==> config.mk <==
export PLATFORM = ihp-sg13g2
export DESIGN_NAME = reg_dump
export DESIGN_NICKNAME = d
export VERILOG_FILES = /design/src/rtl/reg_dump.sv
export SDC_FILE = /design/constraint.sdc
export NUM_CORES = 1
export LEC_CHECK = 0
export ABC_AREA = 1
export BUFFER_PORTS_ARGS = -buffer_cell sg13g2_buf_2
export CORE_MARGIN = 24
export CORE_UTILIZATION = 45
export CTS_CLUSTER_DIAMETER = 100
export DETAILED_ROUTE_END_ITERATION = 6
export PLACE_DENSITY = 0.76
export SETUP_SLACK_MARGIN = 0.02
export SYNTH_ARGS = -nofsm -noshare
export SYNTH_HDL_FRONTEND = slang
export SYNTH_SLANG_ARGS = --single-unit
==> constraint.sdc <==
create_clock -name clkin -period 1.6 [get_ports clkin]
set_input_delay 0.32 -clock clkin [delete_from_list [all_inputs] [get_ports clkin]]
set_output_delay 0.32 -clock clkin [all_outputs]
set_load 0.01 [all_outputs]
==> src/rtl/reg_dump.sv <==
// Register-file dump engine: walks indices FIRST_IDX..LAST_IDX and streams each word out over a valid/ready port.
// Optional feature macro REG_DUMP_CHECKSUM_EN appends one XOR-checksum beat (idx 0, last=1) to every dump.
module reg_dump #(
  parameter int FIRST_IDX = 0,
  parameter int LAST_IDX  = 31
) (
  input  logic        clkin,
  input  logic        rst_in,
  input  logic        start_in,
  output logic [4:0]  rd_idx_out,
  input  logic [31:0] rd_data_in,
  output logic [31:0] dout_data_out,
  output logic [4:0]  dout_idx_out,
  output logic        dout_last_out,
  output logic        dout_valid_out,
  input  logic        dout_ready_in,
  output logic        busy_out,
  output logic        done_out
);

  localparam logic [4:0] C_FIRST = 5'(FIRST_IDX);
  localparam logic [4:0] C_LAST  = 5'(LAST_IDX);

`ifdef REG_DUMP_CHECKSUM_EN
  typedef enum logic [1:0] {S_IDLE = 2'd0, S_READ = 2'd1, S_SEND = 2'd2, S_CSUM = 2'd3} state_t;
  logic [31:0] r_acc;
`else
  typedef enum logic [1:0] {S_IDLE = 2'd0, S_READ = 2'd1, S_SEND = 2'd2} state_t;
`endif

  state_t      r_state;
  logic [4:0]  r_cnt;
  logic [31:0] r_data;
  logic [4:0]  r_idx;
  logic        r_last;
  logic        r_valid;
  logic        r_busy;
  logic        r_done;
  logic        w_accept;

  assign w_accept       = r_valid & dout_ready_in;
  assign rd_idx_out     = r_cnt;
  assign dout_data_out  = r_data;
  assign dout_idx_out   = r_idx;
  assign dout_last_out  = r_last;
  assign dout_valid_out = r_valid;
  assign busy_out       = r_busy;
  assign done_out       = r_done;

  // Dump sequencer: every output is a register, so beats stay frozen while the sink stalls.
  always_ff @(posedge clkin) begin
    if (rst_in) begin
      r_state <= S_IDLE;
      r_cnt   <= C_FIRST;
      r_data  <= 32'd0;
      r_idx   <= 5'd0;
      r_last  <= 1'b0;
      r_valid <= 1'b0;
      r_busy  <= 1'b0;
      r_done  <= 1'b0;
`ifdef REG_DUMP_CHECKSUM_EN
      r_acc   <= 32'd0;
`endif
    end else begin
      r_done <= 1'b0;
      case (r_state)
        S_IDLE: begin
          if (start_in) begin
            r_cnt   <= C_FIRST;
            r_busy  <= 1'b1;
            r_state <= S_READ;
`ifdef REG_DUMP_CHECKSUM_EN
            r_acc   <= 32'd0;
`endif
          end
        end
        S_READ: begin
          r_data  <= rd_data_in;
          r_idx   <= r_cnt;
          r_valid <= 1'b1;
`ifdef REG_DUMP_CHECKSUM_EN
          r_last  <= 1'b0;
          r_acc   <= r_acc ^ rd_data_in;
`else
          r_last  <= (r_cnt == C_LAST);
`endif
          r_state <= S_SEND;
        end
        S_SEND: begin
          if (w_accept) begin
            if (r_cnt < C_LAST) begin
              r_cnt   <= r_cnt + 5'd1;
              r_valid <= 1'b0;
              r_last  <= 1'b0;
              r_state <= S_READ;
            end else begin
`ifdef REG_DUMP_CHECKSUM_EN
              // Accumulator already holds the final word; valid stays high for the checksum beat.
              r_data  <= r_acc;
              r_idx   <= 5'd0;
              r_last  <= 1'b1;
              r_state <= S_CSUM;
`else
              r_valid <= 1'b0;
              r_last  <= 1'b0;
              r_busy  <= 1'b0;
              r_done  <= 1'b1;
              r_state <= S_IDLE;
`endif
            end
          end
        end
`ifdef REG_DUMP_CHECKSUM_EN
        S_CSUM: begin
          if (w_accept) begin
            r_valid <= 1'b0;
            r_last  <= 1'b0;
            r_busy  <= 1'b0;
            r_done  <= 1'b1;
            r_state <= S_IDLE;
          end
        end
`endif
        default: begin
          r_valid <= 1'b0;
          r_last  <= 1'b0;
          r_busy  <= 1'b0;
          r_state <= S_IDLE;
        end
      endcase
    end
  end

endmodule

==> run metrics, run 1 <==
status=complete, no violations; standby leakage power=200 nW; area leader, netlist=dfrbpq_1; Overflow after GRT=0; critical path class=flip-flop to flip-flop; Port Buffer Count=81; Final Skew=3.48 ps; maxcap violations=0; Root Buffer=buf_4; Worst-path clk slew=50 ps; via/cell ratio=4.80; Finish-stage setup viols=0; max incr delay on CP=230 ps; Finished Cell Area=5040 µm²; 1st-iter DRT viols=74; RSZ-0062 raised after global routing=false; setup TNS=0 ps; Area growth syn-to-layout=33.5%; Starting Density=47.6%; Mapped Cells=225; CP most frequent cell=buf_1; power density over the cells=501 nW/µm²; insertion delay to the later sink of the worst-skew pair=220 ps; sequence of cells on the critical path=inv_4, nor2_2, buf_1, buf_1, o21ai_1, a21oi_1; Mapped Avg Cell Area=16.8 µm²; vias in the first global route=1901; clk sink count=48; largest net degree at the start of global routing=9; setup bufs post-CTS=0; Crit Path Max Fanout=8; minimum clock period=1020 ps; CP max-delay cell=dfrbpq_1; placed instance area=4910 µm²; VDD IR max=3630 µV; Cell Area, Synth=3780 µm²; Buffers & Inverters on Critical Path=3; CP required=1700 ps; # DRC=0; Max Freq=980 MHz; crit-path leading delay family=buffers and inverters; core box area=7930 µm²; wire per inst=21.3 µm; Slew headroom=90.8%; Routed WL=7900 µm; global-route wire length before repair=12100 µm; IO Pins=82; crit end category=flip-flop; most frequent cell after synthesis=a21oi_1; htree depth=3; Hold WC Path Type=primary input to flip-flop; hold buffer count at CTS=0; CTS resizes=0; Nets=409; DRT antenna net count=0; TritonCTS Buffers=9; most instantiated cells after synthesis=51 x a21oi_1, 48 x dfrbpq_1, 44 x inv_1, 37 x o21ai_1, 9 x nand2_1; routability congestion estimate=0.565; pins over their fanout limit=0; diodes inserted=0; Bufs on Longest Clock Path=2; Tightest Pin Transition=232 ps; Final Hold Fails=0; die area=19500 µm²; TritonCTS clock tree=done; Ys Warns=1; Synth Register Bits=48; type of origin of the critical path=flip-flop; Final Cycle Share=63.8%; Yosys top cell area share=62.2%; gr usage total=5.67%; # Taps=0; fraction of layout cells with a size suffix above 1=27.5%; post-synth cell types=17; width of the die=140 µm; Setup WS pre-CTS=416 ps; setup ws final=579 ps; Vias=1781; DP HPWL=6650 µm; die height=140 µm; Slew Limit Fails=0; WP data arrival=1120 ps; antenna violations before repair=0; Synth area leaders=dfrbpq_1 62%, a21oi_1 12%, o21ai_1 8.9%; sequential share of the synthesized area=62.2%; row cnt=23; Most used DFF post-synth=dfrbpq_1; TritonRoute pass-1 iters=4
## layer usage
metal   wire length, µm  part of all wire [%]  global-route usage [%]
Metal2             4080                    52                    13.8
Metal5                0                     0                       0
Metal3             3740                    47                    9.38
Metal4               82                   1.0                       0
## flip-flops by register name, summed over array words and instances (netlist names)
register / count
r_state: 2
done_out: 1
busy_out: 1
dout_last_out: 1
dout_idx_out: 5
dout_data_out: 32
rd_idx_out: 5
dout_valid_out: 1
## where the power goes
group          internal, W  switching [W]  total (W)
Combinational     0.000125       0.000170   0.000295
Clock             0.000207       0.000236   0.000442
Sequential         0.00175      0.0000378    0.00179
Total              0.00208       0.000443    0.00253
## cell type report
type / instances / area (µm²)
Fill cell: 433 / 2880
Sequential cell: 48 / 2350
Multi-Input combinational cell: 118 / 1070
Timing Repair Buffer: 102 / 889
Tie cell: 48 / 348
Inverter: 46 / 258
Clock buffer: 9 / 131
## cells in the final DEF (no fill, tap or decap)
cell type / count
a21oi_1: 51
and2_1: 1
nor3_1: 3
inv_4: 1
buf_2: 82
nor2b_2: 1
nor2_1: 3
inv_2: 1
nand3_1: 5
o21ai_1: 37
nor2_2: 3
nand2_1: 9
buf_4: 9
inv_1: 44
tiehi: 48
dfrbpq_1: 48
nand2_2: 5
buf_1: 20
## metrics by stage
stage	power (W)	util, %	hold WS (ps)	instances
CTS	0.00255	63.6	244	371
global route	0.00264	63.6	230	371
global placement	0.00210	62.0	288	362
detailed placement	0.00211	62.0	294	362
finish	0.00253	63.6	255	371
floorplan	0.00196	-	297	272
## worst min-delay path: cells and delay by family
kind	cells	cell delay, ps
AOI/OAI and AO/OA	1	40
buffers and inverters	2	90
## kinds of logic (layout without fill, tap and decap cells)
group | count (synthesis) | in the layout | share of synthesized area (%)
compound gates | 88 | 88 | 21.1
buf+inv | 58 | 157 | 9.32
flops | 48 | 48 | 62.2
simple gates | 30 | 30 | 7.11
other cells | 1 | 48 | 0.192
## path summary, 6_finish.rpt
kind,from,to,slack (ps),cells after the start
max reg2reg,r_state[0]$_SDFFE_PP0P_,dout_data_out[0]$_SDFFE_PP0P_,580,6
max,r_state[0]$_SDFFE_PP0P_,dout_data_out[0]$_SDFFE_PP0P_,580,6
min,rd_data_in[6],dout_data_out[6]$_SDFFE_PP0P_,250,3
min reg2reg,busy_out$_SDFFE_PP0P_,busy_out$_SDFFE_PP0P_,310,2
Power figures use the tool's default switching activity.
==> run 2, diff against run 1 <==
- clock period: 1.6 -> 1.1 ns (I/O delays scaled with it)
==> run 2 against run 1 <==
  * Final cell count grew 0.27%
  * Combinational power grew 49%
  * Setup slack worse by 480 ps
==> run metrics, run 2 (synthesized netlist as in run 1, its figures left out) <==
Crit Path Max Fanout=6; Worst-path clk slew=50 ps; core box area=7930 µm²; row cnt=23; Final Cycle Share=90.6%; Root Buffer=buf_4; standby leakage power=203 nW; critical path class=flip-flop to flip-flop; fin cells=372; vias in the first global route=1894; setup TNS=0 ps; width of the die=140 µm; clk sink count=48; R2R Setup Slk=100 ps; DP HPWL=6540 µm; Port Buffer Count=81; Final Hold Fails=0; TritonCTS Buffers=9; RSZ-0062 raised after global routing=true; Bufs on Longest Clock Path=2; Gate power share=11.9%; crit path capture=rd_idx_out[4]$_SDFFE_PP0P_; most frequent cells in the layout=92 x buf_2, 51 x a21oi_1, 48 x tiehi, 45 x dfrbpq_1, 44 x inv_1; max incr delay on CP=240 ps; Tot Pwr=0.00369 W; R2R cell count=6; pins over their fanout limit=0; # DRC=0; status=complete, no violations; Starting Density=47.6%; htree depth=3; CP max-delay cell=dfrbpq_1; maxcap violations=0; DRT antenna net count=0; largest net degree at the start of global routing=9; hold buffer count at CTS=0; Hold WC Path Type=primary input to flip-flop; die height=140 µm; Switch Pwr=0.000646 W; minimum clock period=996 ps; crit end category=flip-flop; Final Skew=5.93 ps; Routed WL=7810 µm; Nets=410; # Taps=0; IO Pins=82; switching share of power=17.5%; CP most frequent cell=nand2_2; clock group share of total power=17.5%; Tightest Pin Transition=228 ps; 1st-iter DRT viols=72; power density over the cells=726 nW/µm²; placed instance area=4930 µm²; global-route wire length before repair=11900 µm; Vias=1772; Setup crit start=r_state[1]$_SDFFE_PP0P_; gr usage total=5.55%; placed cell count=361; Area growth syn-to-layout=34.5%; CP required=1200 ps; sequence of cells on the critical path=nand2_2, inv_1, nand3_1, nand2_2, nand2_1, a21oi_1; via/cell ratio=4.76; FF-to-FF End=rd_idx_out[4]$_SDFFE_PP0P_; routability congestion estimate=0.558; antenna violations before repair=0; Overflow after GRT=0; Finished Cell Area=5080 µm²; VDD IR max=4420 µV; Slew headroom=90.9%; most common cell after layout, fill and taps aside=buf_2; fillers=413; Finish-stage setup viols=0; TritonCTS clock tree=done; TritonRoute pass-1 iters=4; Flop pwr share=70.6%; wire per inst=21.0 µm; reg2reg start=r_state[1]$_SDFFE_PP0P_; Pint=0.00304 W; WP data arrival=1100 ps; diodes inserted=0; die area=19500 µm²; max reg flops=32; Slew Limit Fails=0; insertion delay to the later sink of the worst-skew pair=230 ps; fraction of layout cells with a size suffix above 1=31.2%; Max Freq=1000 MHz; type of origin of the critical path=flip-flop
[run 2: per-layer routing]
layer / share of wire (%) / vias to the layer above / GRT usage (%) / wire, µm
Metal5: 0 / - / 0 / 0
Metal4: 0.29 / 0 / 0 / 23
Metal3: 47 / 16 / 9.35 / 3650
Metal2: 53 / 745 / 13.3 / 4130
Metal1: - / 1011 / - / -
[run 2: per-stage QoR]
stage / worst slack, ps / utilization, % / hold WS [ps]
global route: 11.8 / 64.1 / 133
CTS: 96.3 / 63.8 / 139
detailed placement: 28.7 / 62.2 / 292
finish: 104 / 64.1 / 149
floorplan: 190 / - / 273
global placement: 89.5 / 62.2 / 287
[run 2: repair_timing]
item	CTS	global route
resized for setup	0	3
endpoints found under the setup margin	0	5
setup buffers	0	2
[run 2: power by group through the flow]
stage	logic (W)	registers [W]	clock network [W]
6_report	0.000439	0.00261	0.000645
5_1_grt	0.000493	0.00261	0.000739
4_1_cts	0.000441	0.00260	0.000673
3_5_place_dp	0.000440	0.00263	0
3_3_place_gp	0.000429	0.00263	0
2_1_floorplan	0.000190	0.00265	0
[run 2: critical path: cells and delay by family, from the launching register on]
kind | cells | cell delay [ps]
simple gates | 4 | 490
flops | 1 | 240
compound gates | 1 | 70
buf+inv | 1 | 60
[run 2: cell type report]
type | count | area, µm² | area share, %
clock buffer | 9 | 131 | 2.57
inverter | 46 | 258 | 5.07
multi-input combinational | 118 | 1070 | 21.0
sequential | 48 | 2360 | 46.4
tie | 48 | 348 | 6.85
timing repair buffer | 103 | 922 | 18.1
[run 2: worst min path at each step]
stage,cells after the start,start,to
after detailed placement,2,busy_out$_SDFFE_PP0P_,busy_out$_SDFFE_PP0P_
after global placement,2,busy_out$_SDFFE_PP0P_,busy_out$_SDFFE_PP0P_
after floorplan,1,rst_in,busy_out$_SDFFE_PP0P_
final,3,rd_data_in[9],dout_data_out[9]$_SDFFE_PP0P_
after CTS,3,rd_data_in[7],dout_data_out[7]$_SDFFE_PP0P_
after global routing,3,rd_data_in[17],dout_data_out[17]$_SDFFE_PP0P_
==> run 3, diff against run 2 <==
- CAP_MARGIN: not set -> 30
- GPL_TIMING_DRIVEN: not set -> 0
==> run 3 against run 2 <==
  * Final cell count is 1.9% higher
  * Setup slack worse by 2.9 ps
  * Fmax is 0.29% lower
  * Global-route usage is 0.30 points higher
  * Design area is 1.4% higher
  * Clock skew is 2.7 ps lower
  * Wire length is 6.0% higher
  * Clock power is 0.8% higher
  * Via count is 2.7% higher
  * Critical path type unchanged
==> run metrics, run 3 (synthesized netlist as in run 1, its figures left out) <==
Finished Cell Area=5150 µm²; type of origin of the critical path=flip-flop; Crit Path Max Fanout=8; IO Pins=82; setup TNS=0 ps; Gate power share=12.5%; # DRC=0; min-delay src=rd_data_in[8]; fraction of layout cells with a size suffix above 1=30.3%; DP HPWL=6850 µm; Slew Limit Fails=0; power density over the cells=721 nW/µm²; crit end category=flip-flop; Routed WL=8280 µm; Tightest Pin Transition=198 ps; fin cells=379; Setup crit start=r_state[0]$_SDFFE_PP0P_; Max Freq=1000 MHz; CP most frequent cell=buf_2; 1st-iter DRT viols=76; minimum clock period=999 ps; diodes inserted=0; standby leakage power=196 nW; CP required=1200 ps; Final Skew=3.26 ps; placed cell count=365; critical path class=flip-flop to flip-flop; row cnt=23; hold buffer count at CTS=0; clock group share of total power=17.5%; die area=19500 µm²; CP max-delay cell=dfrbpq_2; gr usage total=5.85%; TritonCTS clock tree=done; Flop pwr share=70.1%; wire per inst=21.8 µm; VDD IR max=6710 µV; largest net degree at the start of global routing=9; maxcap violations=0; Area growth syn-to-layout=36.5%; fillers=428; Root Buffer=buf_4; Bufs on Longest Clock Path=2; routability congestion estimate=0.569; core box area=7930 µm²; via/cell ratio=4.80; status=complete, no violations; WP data arrival=1100 ps; Finish-stage setup viols=0; Hold WC Path Type=primary input to flip-flop; Setup WS pre-CTS=-196 ps; Pint=0.00306 W; Nets=417; fin util=65.0%; reg2reg start=r_state[0]$_SDFFE_PP0P_; vias in the first global route=1956; global-route wire length before repair=12400 µm; max reg flops=32; Switch Pwr=0.000662 W; Final Cycle Share=90.8%; Starting Density=47.6%; Slew headroom=92.1%; die height=140 µm; max incr delay on CP=210 ps; switching share of power=17.8%; most common cell after layout, fill and taps aside=buf_2; setup ws final=101 ps; TritonRoute pass-1 iters=4; Worst-path clk slew=50 ps; Overflow after GRT=0; TritonCTS Buffers=9; sequence of cells on the critical path=inv_4, nor2_2, buf_2, buf_4, buf_1, buf_2, a21oi_1; width of the die=140 µm; Vias=1819; # Taps=0; insertion delay to the later sink of the worst-skew pair=220 ps; most frequent cells in the layout=90 x buf_2, 50 x a21oi_1, 48 x tiehi, 47 x dfrbpq_1, 44 x inv_1; Port Buffer Count=81; clk sink count=48; pins over their fanout limit=0; Final Hold Fails=0; antenna violations before repair=0; htree depth=3; placed instance area=4940 µm²; DRT antenna net count=0; RSZ-0062 raised after global routing=false
-- run 3: cell types whose count changed in the layout (fill, tap and decap cells not counted) --
cell / delta
buf_2: -2
a21oi_2: +1
buf_1: +7
dfrbpq_1: +2
dfrbpq_2: -2
buf_4: +1
a21oi_1: -1
buf_8: +1
-- run 3: metrics by stage --
step | hold slack (ps) | power (W)
after floorplan | 273 | 0.00284
after global placement | 288 | 0.00305
after detailed placement | 294 | 0.00308
after CTS | 143 | 0.00374
after global routing | 131 | 0.00388
final | 154 | 0.00372
-- run 3: worst max-delay path: cells and delay by family (launching register included) --
kind	cells	cell delay (ps)
buffers and inverters	5	490
flip-flops	1	210
AND/OR/NAND/NOR	1	90
AO/OA/AOI/OAI	1	90
-- run 3: worst paths after layout --
path                                     to  depth (start not counted)  slack (ps)
min reg2reg           busy_out$_SDFFE_PP0P_                          2         300
min           dout_data_out[8]$_SDFFE_PP0P_                          3         150
max          dout_data_out[13]$_SDFFE_PP0P_                          7         100
max reg2reg  dout_data_out[13]$_SDFFE_PP0P_                          7         100
-- run 3: cell type report --
type                            instances  area, µm²  share of cell area (%)
Tie cell                               48        348                    6.76
Timing Repair Buffer                   98        898                    17.4
Multi-Input combinational cell        118       1070                    20.8
Sequential cell                        48       2350                    45.7
Buffer                                 12       94.3                    1.83
Clock buffer                            9        131                    2.53
Inverter                               46        258                    5.00
-- run 3: power groups by stage --
| stage | Clock, W | Combinational, W | Sequential [W] |
|---|---|---|---|
| after floorplan | 0 | 0.000190 | 0.00265 |
| after global placement | 0 | 0.000421 | 0.00263 |
| after detailed placement | 0 | 0.000445 | 0.00263 |
| after CTS | 0.000688 | 0.000454 | 0.00260 |
| after global routing | 0.000752 | 0.000520 | 0.00261 |
| final | 0.000650 | 0.000464 | 0.00260 |
-- run 3: repair_timing --
action                                 CTS  global route
setup endpoints to repair               23            31
gates resized for setup                  7             6
setup buffers                            0             5
endpoints found under the hold margin    0             0
pin swaps                                0             2
-- run 3: routing by layer --
metal,GRT usage [%],share of wire (%),vias up,wire length (µm)
Metal5,0,0,-,0
Metal3,10.3,49,16,4030
Metal1,-,-,1032,-
Metal4,0,0.71,0,59
Metal2,13.4,51,771,4190
